Note: the PDK is modified. The flow below ran on ASAP7 with modified .lib files, in which the cells' delays, pin capacitances and power were randomly rescaled. The results are therefore not those of the original ASAP7. The other PDK files (.lef, .gds, wire RC) are unchanged.

$ cat src/rtl/ibex_irq_ctrl.sv
// Interrupt front-end: registers, masks and arbitrates irqs and NMI for the core controller.
// Define IBEX_IRQ_VECTORED_EN to add vec_mode_i / irq_vec_o (vectored handler offset).
module ibex_irq_ctrl #(
  parameter int unsigned NUM_FAST = 15,
  parameter logic [4:0]  NMI_CODE = 5'd31
) (
  input  logic                clk_i,
  input  logic                rst_ni,
  input  logic                irq_software_i,
  input  logic                irq_timer_i,
  input  logic                irq_external_i,
  input  logic [NUM_FAST-1:0] irq_fast_i,
  input  logic                irq_nm_i,
  input  logic [NUM_FAST+2:0] mie_i,
  input  logic                mstatus_mie_i,
  input  logic                debug_mode_i,
  input  logic                ctrl_ready_i,
  input  logic                irq_ack_i,
  input  logic                nmi_done_i,
`ifdef IBEX_IRQ_VECTORED_EN
  input  logic                vec_mode_i,
  output logic [7:0]          irq_vec_o,
`endif
  output logic                irq_req_o,
  output logic [5:0]          irq_cause_o,
  output logic                irq_nmi_o,
  output logic [NUM_FAST+2:0] mip_o,
  output logic                wake_o
);

  typedef enum logic {
    IDLE,
    REQ
  } state_e;

  state_e state_q, state_d;

  logic [NUM_FAST+2:0] mip_q, mip_d;
  logic                prev_nm_q;
  logic                nmi_pend_q, nmi_pend_d;
  logic                nmi_act_q, nmi_act_d;
  logic [5:0]          cause_q, cause_d;
  logic                nmi_q, nmi_d;

  logic [NUM_FAST+2:0] en_irqs;
  logic                nm_edge;
  logic                sel_valid;
  logic [4:0]          sel_code;
  logic                cand;
  logic [4:0]          cand_code;
  logic                take;
  logic                nmi_ack;

  assign mip_d   = {irq_fast_i, irq_external_i,
                    irq_timer_i, irq_software_i};
  assign en_irqs = mip_q & mie_i;
  assign nm_edge = irq_nm_i & ~prev_nm_q;

  // Lowest priority first; later hits overwrite earlier ones.
  always_comb begin
    sel_valid = 1'b0;
    sel_code  = 5'd0;
    if (en_irqs[1]) begin
      sel_valid = 1'b1;
      sel_code  = 5'd7;
    end
    if (en_irqs[0]) begin
      sel_valid = 1'b1;
      sel_code  = 5'd3;
    end
    if (en_irqs[2]) begin
      sel_valid = 1'b1;
      sel_code  = 5'd11;
    end
    for (int k = int'(NUM_FAST) - 1; k >= 0; k--) begin
      if (en_irqs[3+k]) begin
        sel_valid = 1'b1;
        sel_code  = 5'(16 + k);
      end
    end
  end

  assign cand      = ~nmi_act_q &
                     (nmi_pend_q | (mstatus_mie_i & sel_valid));
  assign cand_code = nmi_pend_q ? NMI_CODE : sel_code;
  assign take      = (state_q == IDLE) & cand &
                     ctrl_ready_i & ~debug_mode_i;
  assign nmi_ack   = (state_q == REQ) & irq_ack_i & nmi_q;

  always_comb begin
    state_d = state_q;
    unique case (state_q)
      IDLE: if (take) state_d = REQ;
      REQ:  if (irq_ack_i) state_d = IDLE;
      default: state_d = IDLE;
    endcase
  end

  // A fresh edge in the ack cycle keeps the NMI pending.
  assign nmi_pend_d = nm_edge | (nmi_pend_q & ~nmi_ack);
  assign nmi_act_d  = nmi_ack | (nmi_act_q & ~nmi_done_i);
  assign cause_d    = take ? {1'b1, cand_code} : cause_q;
  assign nmi_d      = take ? nmi_pend_q : nmi_q;

  always_ff @(posedge clk_i or negedge rst_ni) begin
    if (!rst_ni) begin
      state_q    <= IDLE;
      mip_q      <= '0;
      prev_nm_q  <= 1'b0;
      nmi_pend_q <= 1'b0;
      nmi_act_q  <= 1'b0;
      cause_q    <= 6'd0;
      nmi_q      <= 1'b0;
    end else begin
      state_q    <= state_d;
      mip_q      <= mip_d;
      prev_nm_q  <= irq_nm_i;
      nmi_pend_q <= nmi_pend_d;
      nmi_act_q  <= nmi_act_d;
      cause_q    <= cause_d;
      nmi_q      <= nmi_d;
    end
  end

`ifdef IBEX_IRQ_VECTORED_EN
  logic [7:0] vec_q, vec_d;

  always_comb begin
    vec_d = vec_q;
    if (take) begin
      if (nmi_pend_q)      vec_d = 8'h7C;
      else if (vec_mode_i) vec_d = {1'b0, cand_code, 2'b00};
      else                 vec_d = 8'h00;
    end
  end

  always_ff @(posedge clk_i or negedge rst_ni) begin
    if (!rst_ni) vec_q <= 8'h00;
    else         vec_q <= vec_d;
  end

  assign irq_vec_o = vec_q;
`endif

  assign irq_req_o   = (state_q == REQ);
  assign irq_cause_o = cause_q;
  assign irq_nmi_o   = nmi_q & (state_q == REQ);
  assign mip_o       = mip_q;
  assign wake_o      = (|en_irqs) | nmi_pend_q;

endmodule

$ cat config.mk
export PLATFORM = asap7
export DESIGN_NAME = ibex_irq_ctrl
export DESIGN_NICKNAME = d
export VERILOG_FILES = /design/src/rtl/ibex_irq_ctrl.sv
export SDC_FILE = /design/constraint.sdc
export NUM_CORES = 1
export LEC_CHECK = 0
export ABC_AREA = 1
export BUFFER_PORTS_ARGS = -buffer_cell BUFx2_ASAP7_75t_R
export CORE_MARGIN = 1
export CORE_UTILIZATION = 49
export CORNER = TC
export DETAILED_ROUTE_END_ITERATION = 16
export GPL_ROUTABILITY_DRIVEN = 0
export PLACE_DENSITY = 0.81
export SYNTH_ARGS = -nofsm -noshare
export SYNTH_HDL_FRONTEND = slang
export SYNTH_SLANG_ARGS = --single-unit
export TC_NLDM_LIB_FILES = /design/modified/asap7sc7p5t_AO_RVT_TT_nldm_211120.lib /design/modified/asap7sc7p5t_INVBUF_RVT_TT_nldm_220122.lib /design/modified/asap7sc7p5t_OA_RVT_TT_nldm_211120.lib /design/modified/asap7sc7p5t_SIMPLE_RVT_TT_nldm_211120.lib /design/modified/asap7sc7p5t_SEQ_RVT_TT_nldm_220123.lib
export TNS_END_PERCENT = 100
$ cat constraint.sdc
# times in ps, capacitances in fF
create_clock -name clk_i -period 190 [get_ports clk_i]
set_input_delay 19 -clock clk_i [delete_from_list [all_inputs] [get_ports clk_i]]
set_output_delay 19 -clock clk_i [all_outputs]
set_load 1 [all_outputs]
$ cat asap7_excerpts/config.mk
# From asap7/config.mk (excerpt)
# The design's config.mk overrides what is set with ?=.
export DONT_USE_CELLS          = *x1p*_ASAP7* *xp*_ASAP7*
export DONT_USE_CELLS          += SDF* ICG*
export MIN_ROUTING_LAYER       ?= M2
export MIN_CLK_ROUTING_LAYER   ?= M4
export MAX_ROUTING_LAYER       ?= M7
$ cat asap7_excerpts/tech.lef
# From asap7/lef/asap7_tech_1x_201209.lef (excerpt)
LAYER M1
  TYPE ROUTING ;
  DIRECTION VERTICAL ;
  PITCH 0.036 ;
  WIDTH 0.018 ;
END M1
LAYER M2
  TYPE ROUTING ;
  DIRECTION HORIZONTAL ;
  WIDTH 0.018 ;
  PITCH 0.045 0.036 ;
END M2
LAYER M3
  TYPE ROUTING ;
  DIRECTION VERTICAL ;
  PITCH 0.036 ;
  WIDTH 0.018 ;
END M3
LAYER M4
  TYPE ROUTING ;
  DIRECTION HORIZONTAL ;
  PITCH 0.048 ;
  WIDTH 0.024 ;
END M4
LAYER M5
  TYPE ROUTING ;
  DIRECTION VERTICAL ;
  PITCH 0.048 ;
  WIDTH 0.024 ;
END M5
LAYER M6
  TYPE ROUTING ;
  DIRECTION HORIZONTAL ;
  PITCH 0.064 ;
  WIDTH 0.032 ;
END M6
LAYER M7
  TYPE ROUTING ;
  DIRECTION VERTICAL ;
  PITCH 0.064 ;
  WIDTH 0.032 ;
  TYPE ROUTING ;
  DIRECTION VERTICAL ;
END M7
# From asap7/lef/asap7sc7p5t_28_R_1x_220121a.lef (excerpt)
SITE asap7sc7p5t
  CLASS CORE ;
  SIZE 0.054 BY 0.270 ;
END asap7sc7p5t
$ cat asap7_excerpts/setRC.tcl
# From asap7/setRC.tcl (excerpt)
# Resistance in kohm and capacitance in fF, per um of wire. Final timing uses extracted values instead.
set_layer_rc -layer M2 -resistance 4.62311E-02 -capacitance 1.84542E-01
set_layer_rc -layer M3 -resistance 3.63251E-02 -capacitance 1.53955E-01
set_layer_rc -layer M4 -resistance 2.03083E-02 -capacitance 1.89434E-01
set_layer_rc -layer M5 -resistance 1.93005E-02 -capacitance 1.71593E-01
set_layer_rc -layer M6 -resistance 1.18619E-02 -capacitance 1.76146E-01
set_layer_rc -layer M7 -resistance 1.25311E-02 -capacitance 1.47030E-01
set_wire_rc -signal -resistance 3.23151E-02 -capacitance 1.73323E-01
set_wire_rc -clock -resistance 5.13971E-02 -capacitance 1.44549E-01
$ cat asap7_excerpts/modified/cells.lib
/* Modified .lib (not the original ASAP7 values) */
/* Excerpt of the modified library that the flow read. It holds, for a selection of cell families,
   the type with the most total area after synthesis. Some cells of the worst setup path after
   layout are included. Delay tables are given for some arcs of that path, cut to the rows and
   columns near its slews and loads. Where several tables fit an arc's edges, the slowest sets its
   delay; tables that set no delay on this path are left out. Further tables are examples, with
   their first few index points only. Units and nominal conditions, the same in each file, are given
   once. Everything else is left out. */
/* /design/modified/asap7sc7p5t_AO_RVT_TT_nldm_211120.lib (modified) */
library (asap7sc7p5t_AO_RVT_TT_nldm_211120) {
  delay_model : table_lookup;
  capacitive_load_unit (1,ff);
  leakage_power_unit : "1pW";
  time_unit : "1ps";
  voltage_unit : "1V";
  nom_voltage : 0.7;
  lu_table_template (delay_template_7x7_x1) {
    variable_1 : input_net_transition;
    variable_2 : total_output_net_capacitance;
  }
  cell (AO21x1_ASAP7_75t_R) {
    area : 0.08748;
    leakage_power () {
      value : 339.732;
    }
    pin (Y) {
      direction : output;
      function : "(A1 * A2) + (B)";
      timing () {
        related_pin : "B";
        timing_sense : positive_unate;
        timing_type : combinational;
        when : "(!A1 * A2)";
        cell_fall (delay_template_7x7_x1) {
          index_1 ("5, 10, 20");
          index_2 ("0.72, 1.44");
          values ( \
            "15.6075, 17.8959", \
            "16.5438, 18.8324", \
            "18.463, 20.7364" \
          );
        }
      }
    }
    pin (A1) {
      direction : input;
      capacitance : 0.550465;
    }
    pin (A2) {
      direction : input;
      capacitance : 0.56432;
    }
    pin (B) {
      direction : input;
      capacitance : 0.56503;
    }
  }
}
/* /design/modified/asap7sc7p5t_INVBUF_RVT_TT_nldm_220122.lib (modified) */
library (asap7sc7p5t_INVBUF_RVT_TT_nldm_211120) {
  lu_table_template (delay_template_7x7_x1) {
    variable_1 : input_net_transition;
    variable_2 : total_output_net_capacitance;
  }
  power_lut_template (power_template_7x7_x1) {
    variable_1 : input_transition_time;
    variable_2 : total_output_net_capacitance;
  }
  cell (BUFx3_ASAP7_75t_R) {
    area : 0.08748;
    pin (Y) {
      direction : output;
      function : "A";
      timing () {
        related_pin : "A";
        timing_sense : positive_unate;
        timing_type : combinational;
        cell_fall (delay_template_7x7_x1) {
          index_1 ("5, 10");
          index_2 ("1.44, 2.88, 5.76");
          values ( \
            "17.8043, 20.1874, 24.2092", \
            "19.6162, 22.006, 26.0263" \
          );
        }
      }
    }
    pin (A) {
      direction : input;
      capacitance : 0.62959;
    }
  }
  cell (INVx1_ASAP7_75t_R) {
    area : 0.04374;
    leakage_power () {
      value : 76.7382;
    }
    pin (Y) {
      direction : output;
      function : "!A";
      internal_power () {
        related_pin : "A";
        rise_power (power_template_7x7_x1) {
          index_1 ("5, 10, 20");
          index_2 ("0.72, 1.44, 2.88");
          values ( \
            "0.181148, 0.185888, 0.18909", \
            "0.173193, 0.177665, 0.179034", \
            "0.170404, 0.17323, 0.178849" \
          );
        }
      }
    }
    pin (A) {
      direction : input;
      capacitance : 0.60133;
    }
  }
  cell (INVx2_ASAP7_75t_R) {
    area : 0.05832;
    pin (Y) {
      direction : output;
      function : "!A";
      timing () {
        related_pin : "A";
        timing_sense : negative_unate;
        timing_type : combinational;
        cell_fall (delay_template_7x7_x1) {
          index_1 ("10, 20");
          index_2 ("1.44, 2.88");
          values ( \
            "7.16354, 9.64258", \
            "9.40319, 12.7179" \
          );
        }
      }
    }
    pin (A) {
      direction : input;
      capacitance : 1.15703;
    }
  }
  cell (INVx5_ASAP7_75t_R) {
    area : 0.10206;
    pin (Y) {
      direction : output;
      function : "!A";
      timing () {
        related_pin : "A";
        timing_sense : negative_unate;
        timing_type : combinational;
        cell_fall (delay_template_7x7_x1) {
          index_1 ("20, 40");
          index_2 ("2.88, 5.76, 11.52");
          values ( \
            "8.81909, 11.6667, 16.0647", \
            "11.4927, 15.4783, 21.5273" \
          );
        }
      }
    }
    pin (A) {
      direction : input;
      capacitance : 2.82027;
    }
  }
}
/* /design/modified/asap7sc7p5t_OA_RVT_TT_nldm_211120.lib (modified) */
library (asap7sc7p5t_OA_RVT_TT_nldm_211120) {
  lu_table_template (delay_template_7x7_x1) {
    variable_1 : input_net_transition;
    variable_2 : total_output_net_capacitance;
  }
  cell (OAI21x1_ASAP7_75t_R) {
    area : 0.11664;
    leakage_power () {
      value : 224.136;
    }
    pin (Y) {
      direction : output;
      function : "(!A1 * !A2) + (!B)";
      timing () {
        related_pin : "A1";
        timing_sense : negative_unate;
        timing_type : combinational;
        cell_rise (delay_template_7x7_x1) {
          index_1 ("5, 10");
          index_2 ("0.72, 1.44, 2.88");
          values ( \
            "7.02549, 8.96335, 12.8093", \
            "8.05705, 10.0144, 13.8846" \
          );
        }
      }
    }
    pin (A1) {
      direction : input;
      capacitance : 0.990036;
    }
    pin (A2) {
      direction : input;
      capacitance : 0.847722;
    }
    pin (B) {
      direction : input;
      capacitance : 1.11311;
    }
  }
}
/* /design/modified/asap7sc7p5t_SIMPLE_RVT_TT_nldm_211120.lib (modified) */
library (asap7sc7p5t_SIMPLE_RVT_TT_nldm_211120) {
  lu_table_template (delay_template_7x7_x1) {
    variable_1 : input_net_transition;
    variable_2 : total_output_net_capacitance;
  }
  power_lut_template (power_template_7x7_x1) {
    variable_1 : input_transition_time;
    variable_2 : total_output_net_capacitance;
  }
  cell (AND2x2_ASAP7_75t_R) {
    area : 0.08748;
    leakage_power () {
      value : 317.546;
    }
    pin (Y) {
      direction : output;
      function : "(A * B)";
      timing () {
        related_pin : "A";
        timing_sense : positive_unate;
        timing_type : combinational;
        cell_rise (delay_template_7x7_x1) {
          index_1 ("5, 10, 20");
          index_2 ("1.44, 2.88");
          values ( \
            "14.7162, 17.4298", \
            "15.6335, 18.339", \
            "17.3819, 20.0827" \
          );
        }
      }
    }
    pin (A) {
      direction : input;
      capacitance : 0.43016;
    }
    pin (B) {
      direction : input;
      capacitance : 0.468427;
    }
  }
  cell (NAND2x1_ASAP7_75t_R) {
    area : 0.08748;
    leakage_power () {
      value : 179.734;
    }
    pin (Y) {
      direction : output;
      function : "(!A) + (!B)";
      timing () {
        related_pin : "A";
        timing_sense : negative_unate;
        timing_type : combinational;
        cell_rise (delay_template_7x7_x1) {
          index_1 ("5, 10");
          index_2 ("0.72, 1.44, 2.88");
          values ( \
            "8.61299, 11.0733, 15.8719", \
            "10.0368, 12.5778, 17.3604" \
          );
        }
      }
    }
    pin (A) {
      direction : input;
      capacitance : 0.851557;
    }
    pin (B) {
      direction : input;
      capacitance : 0.851685;
    }
  }
  cell (NOR2x1_ASAP7_75t_R) {
    area : 0.08748;
    leakage_power () {
      value : 118.17;
    }
    pin (Y) {
      direction : output;
      function : "(!A * !B)";
      internal_power () {
        related_pin : "B";
        rise_power (power_template_7x7_x1) {
          index_1 ("5, 10, 20");
          index_2 ("0.72, 1.44");
          values ( \
            "0.207554, 0.211621", \
            "0.200973, 0.207232", \
            "0.196455, 0.199791" \
          );
        }
      }
    }
    pin (A) {
      direction : input;
      capacitance : 0.821115;
    }
    pin (B) {
      direction : input;
      capacitance : 0.834088;
    }
  }
  cell (NOR3x2_ASAP7_75t_R) {
    area : 0.2916;
    pin (Y) {
      direction : output;
      function : "(!A * !B * !C)";
      timing () {
        related_pin : "A";
        timing_sense : negative_unate;
        timing_type : combinational;
        cell_rise (delay_template_7x7_x1) {
          index_1 ("10, 20, 40");
          index_2 ("1.44, 2.88");
          values ( \
            "6.11895, 7.8298", \
            "7.56561, 9.5316", \
            "9.33016, 11.8805" \
          );
        }
      }
    }
    pin (A) {
      direction : input;
      capacitance : 2.18354;
    }
    pin (B) {
      direction : input;
      capacitance : 2.13539;
    }
    pin (C) {
      direction : input;
      capacitance : 1.96987;
    }
  }
  cell (OR3x2_ASAP7_75t_R) {
    area : 0.10206;
    leakage_power () {
      value : 228.872;
    }
    pin (Y) {
      direction : output;
      function : "(A) + (B) + (C)";
      timing () {
        related_pin : "C";
        timing_sense : positive_unate;
        timing_type : combinational;
        cell_fall (delay_template_7x7_x1) {
          index_1 ("5, 10");
          index_2 ("1.44, 2.88, 5.76");
          values ( \
            "32.237, 36.0527, 42.1351", \
            "33.2822, 37.0967, 43.1648" \
          );
        }
      }
    }
    pin (A) {
      direction : input;
      capacitance : 0.508656;
    }
    pin (B) {
      direction : input;
      capacitance : 0.473956;
    }
    pin (C) {
      direction : input;
      capacitance : 0.499204;
    }
  }
  cell (TIEHIx1_ASAP7_75t_R) {
    area : 0.04374;
    leakage_power () {
      value : 1.90273;
    }
    pin (H) {
      direction : output;
      function : "1";
    }
  }
}
/* /design/modified/asap7sc7p5t_SEQ_RVT_TT_nldm_220123.lib (modified) */
library (asap7sc7p5t_SEQ_RVT_TT_nldm_220123) {
  lu_table_template (delay_template_7x7) {
    variable_1 : input_net_transition;
    variable_2 : total_output_net_capacitance;
  }
  power_lut_template (passive_power_template_7x1) {
    variable_1 : input_transition_time;
  }
  cell (DFFASRHQNx1_ASAP7_75t_R) {
    area : 0.37908;
    leakage_power () {
      value : 424.176;
    }
    pin (QN) {
      direction : output;
      function : "IQN";
      timing () {
        related_pin : "CLK";
        timing_sense : non_unate;
        timing_type : rising_edge;
        cell_rise (delay_template_7x7) {
          index_1 ("10, 20, 40");
          index_2 ("2.88, 5.76");
          values ( \
            "40.0382, 48.503", \
            "42.0563, 50.5182", \
            "45.4008, 53.8651" \
          );
        }
      }
    }
    pin (CLK) {
      direction : input;
      capacitance : 0.388835;
      internal_power () {
        when : "(!D * !RESETN * !SETN * !QN)";
        rise_power (passive_power_template_7x1) {
          index_1 ("5, 10");
          values ( \
            "0.331097, 0.327494" \
          );
        }
      }
    }
    pin (D) {
      direction : input;
      capacitance : 0.47181;
    }
    pin (RESETN) {
      direction : input;
      capacitance : 0.621424;
    }
    pin (SETN) {
      direction : input;
      capacitance : 0.906738;
    }
    ff (IQN,IQNN) {
      clear : "!SETN";
      clocked_on : "CLK";
      next_state : "!D";
      preset : "!RESETN";
    }
  }
}
The following results are with the modified .lib, not the original.
# The excerpt's cells in the synthesized netlist
# synth_cell_usage
cell_type,n,area_um2
DFFASRHQNx1,29,10.993
NOR2x1,26,2.274
INVx1,31,1.356
OAI21x1,10,1.166
AO21x1,10,0.875
NAND2x1,9,0.787
INVx2,8,0.467
NOR3x2,1,0.292
AND2x2,3,0.262
INVx5,2,0.204
OR3x2,1,0.102
TIEHIx1,1,0.044
other types (12),23,2.901
all cells,154,21.724

# Slew, load and delay along the final worst setup path
# With extracted wires. A load is pins plus wire; the timer also models wire resistance, so a delay can differ from the table's value at that load.
# layout_launch
kind,register -> output
launch_clk_at_ps,51.0
# layout_arcs
cell_type,arc,edges,input_wire_delay_ps,input_slew_ps,fanout,output_load_fF,arc_delay_ps,t_out_ps
DFFASRHQNx1,CLK -> QN,rise -> rise,0.0,25.2,1,2.99,43.1,94.1
INVx5,A -> Y,rise -> fall,0.3,24.5,2,1.83,8.2,102.6
AO21x1,B -> Y,fall -> fall,0.2,8.3,1,0.64,16.0,118.8
OR3x2,C -> Y,fall -> fall,0.1,6.9,2,3.14,36.9,155.8
NOR3x2,A -> Y,fall -> rise,0.3,19.1,2,1.96,8.1,164.1
INVx2,A -> Y,rise -> fall,0.2,10.6,1,0.88,6.3,170.6
BUFx3,A -> Y,fall -> fall,0.1,5.6,1,1.10,17.4,188.2
# layout_capture
arrival_time_ps,188.2
t_required_ps,171.0
slack_ps,-17.2

The following results are with the modified .lib, not the original.
==> qor.txt <==
==================================================================================
Run status .......................................................... complete, but fails checks
Violated checks ..................................................... negative setup slack
Ratio of final minimum period to clock period .......................         1.09
Count of synthesis-stage warnings from yosys ........................            1
GRT Util Overall ....................................................       0.0829
Achievable frequency ................................................     4.83 GHz
Starting density of the core ........................................        0.509
Slew Viols, Final ...................................................            0
Most repeated cell in the gate-level netlist after synthesis ........        INVx1
GRT overflow ........................................................            0
Cell count of the worst reg-to-reg path .............................            9
Clock buffer count from CTS .........................................            5
Worst path bufs/invs ................................................            3
Commonest cells in the synthesized netlist .......................... 31 x INVx1, 29 x DFFASRHQNx1, 26 x NOR2x1
Cells on Worst Hold Path ............................................            5
Count of cell types in the netlist ..................................           24
Gate power share ....................................................        0.351
PortBufs ............................................................           70
CTS HTree Levels ....................................................            2
Number of max-cap violations ........................................            0
Cells along the critical path ....................................... INVx5 > AO21x1 > OR3x2 > NOR3x2 > INVx2 > BUFx3
Global-route wire length before repair ..............................       779 µm
Floorplan core area .................................................     42.7 µm²
Main area contributors after synthesis .............................. DFFASRHQNx1 51%, NOR2x1 10%, INVx1 6.2%
Post-route DRC violation count ......................................            0
Most instantiated flip-flop cell in the synthesis netlist ...........  DFFASRHQNx1
Initial drt markers .................................................            7
Asr flop ratio synth ................................................         1.00
Path type of the worst min-delay path ............................... input pin to register
Worst-path clk slew .................................................        25 ps
Total Routed Length .................................................       475 µm
Path type of the worst setup path ................................... register to output port
Element type at the critical path end ...............................  output port
Fraction of power spent switching nets ..............................        0.273
Average wire per standard cell ......................................      1.31 µm
Total iterations of the first detailed-routing run ..................            2
Clock insertion delay at the later pin of the skew report ...........        51 ps
Number of routed nets with antenna violations .......................            0
Critical path depth in cells ........................................            6
Cell type with the highest aggregate area in the netlist ............  DFFASRHQNx1
Measured slew at the worst slew-check pin ...........................       114 ps
Post-Place Cell Area ................................................     29.5 µm²
Worst-path maximum fanout ...........................................            2
WL M2 ...............................................................       137 µm
Required time of the critical path ..................................       171 ps
Areal power density over the cells .................................. 16700 nW/µm²
Reg power frac ......................................................        0.456
M4 routed WL ........................................................        58 µm
Unrepaired setup endpoints after global routing .....................         true
Int Pwr .............................................................     0.415 mW
Total setup violations reported at the end of the flow ..............            1
I/O pins ............................................................           71
Share of final-layout standard cells stronger than drive strength 1 .        0.503
Max stage delay cell, worst path ....................................  DFFASRHQNx1
Leakage Power .......................................................      39.9 nW
Peak ir drop on the vdd network .....................................      3.87 mV
Chip width ..........................................................      8.66 µm
Crit-path max cell delay ............................................        43 ps
Cell Area, Synth ....................................................     21.7 µm²
Internal reg-to-reg setup slack .....................................         6 ps
Type of origin of the critical path .................................     register
Post-synth top area share ...........................................        0.506
Data arrival, critical path .........................................       188 ps
Die Y-Extent ........................................................      8.66 µm
Fraction of the core area covered by cells at the end of the flow ...        0.802
Total number of placement rows ......................................           24
Final #Nets .........................................................          358
Buffer type at the clock tree root ..................................        BUFx2
Fill cells ..........................................................          194
Total M3 wirelength after detailed routing ..........................       242 µm
Die outline area ....................................................     75.0 µm²
Share of total power in the clock network ...........................        0.193
Area of all placed cells without fillers ............................     34.2 µm²
Layout Skew .........................................................      3.30 ps
Largest net degree at the start of global routing ...................           30
Post-synthesis instance total .......................................          154
Final antenna diode count ...........................................            0
Fraction of the yosys area taken by sequential cells ................        0.506
Mean cell area of the mapped netlist ................................    0.141 µm²
Top layer in use ....................................................           M5
Final-report hold violation count ...................................            0
Post-DR vias/cell ...................................................         4.84
Via Count ...........................................................         1752
Crit path max-delay family .......................................... simple AND/OR/NAND/NOR gates
Number of global-route vias before repair ...........................         1837
Switching pwr .......................................................     0.156 mW
Total clock sinks ...................................................           29
Number of storage elements in the synthesis netlist .................           29
Detailed Place HPWL .................................................       344 µm
Max-slew headroom at the worst pin ..................................        0.645
Maximum clock path buffer count .....................................            2
Area growth from synthesis to layout ................................        57.6%
Setup slack after layout ............................................     -17.2 ps
TritonCTS clock tree ................................................        built
Min Clock Period, post-route ........................................       207 ps
==================================================================================
worst paths after layout:
check                                 end           start
max                                wake_o      nmi_pend_q
min                        irq_cause_o[0]        mie_i[5]
max reg2reg                         nmi_q      nmi_pend_q
min reg2reg                irq_cause_o[4]  irq_cause_o[4]
max in group asynchronous  irq_cause_o[4]          rst_ni
min in group asynchronous       mip_o[14]          rst_ni
logic make-up (layout without fill, tap and decap cells):
family | after synthesis | count (layout) | synth area share
AO/OA/AOI/OAI | 29 | 29 | 0.144
buffers and inverters | 44 | 175 | 0.103
flip-flops | 29 | 29 | 0.506
other | 1 | 29 | 0.00201
AND/OR/NAND/NOR | 51 | 52 | 0.245
flip-flops by register name, indices dropped and copies added (netlist names):
| name | cells |
|---|---|
| nmi_act_q | 1 |
| irq_req_o | 1 |
| mip_o | 18 |
| prev_nm_q | 1 |
| nmi_q | 1 |
| irq_cause_o | 6 |
| nmi_pend_q | 1 |
power by group through the flow:
stage	combinational [mW]	clock (mW)	sequential, mW
6_report	0.200	0.110	0.260
5_1_grt	0.211	0.116	0.262
4_1_cts	0.196	0.110	0.260
3_5_place_dp	0.172	0	0.266
3_3_place_gp	0.171	0	0.265
2_1_floorplan	0.113	0	0.263
worst reg2reg max path: stages, from the launching register on:
cell and delay [ps]:
DFFASRHQNx1 43, INVx5 9, AO21x1 16, OR3x2 37, NOR3x2 8, BUFx3 21, NOR2x2 10, INVx5 12
NOR2x2 8, AOI21x1 9
final cells by class:
cell class / count / area [µm²] / share of cell area
inverters: 44 / 2.26 / 0.0660
tie cells: 29 / 1.27 / 0.0371
multi-input cells: 81 / 8.54 / 0.250
repair buffers: 124 / 9.16 / 0.267
well taps: 48 / 1.40 / 0.0409
flip-flops and latches: 29 / 11.0 / 0.321
clock buffers: 7 / 0.612 / 0.0179
metrics by stage:
stage / total power, mW / worst slack (ps) / hold WS [ps] / instances / TNS [ps]
after CTS: 0.567 / -20.7 / 0.904 / 355 / -20.7
after detailed placement: 0.438 / 15.9 / 29.2 / 300 / 0
after floorplan: 0.376 / 26.0 / 6.30 / 182 / 0
after global routing: 0.588 / -25.7 / 3.44 / 362 / -26.7
final: 0.571 / -17.2 / 5.35 / 362 / -17.2
after global placement: 0.436 / 19.5 / 29.1 / 300 / 0
placed cells by master, fill, tap and decap left out, types with 2 or more instances in the layout:
cell,instances
BUFx3,8
NAND2x1,9
AND2x2,3
OAI21x1,10
NOR3x1,3
INVx1,30
INVx5,2
NOR2x1,27
NOR2x2,3
INVx2,9
DFFASRHQNx1,29
BUFx2,122
INVx3,3
AO21x1,9
TIEHIx1,29
AOI21x1,6
timing repair:
action	in CTS	in global routing
endpoints found under the setup margin	1	5
gates resized for setup	2	1
gates cloned	0	1
endpoints found under the hold margin	45	1
pin swaps	1	2
hold buffers	46	1
setup buffers	2	5
layer usage:
metal	global-route usage	vias up
M1	-	746
M4	0.0501	45
M2	0.135	851
M7	0	-
M5	0.0468	0
M3	0.175	110
M6	0	0
(Power assumes the default switching activity.)
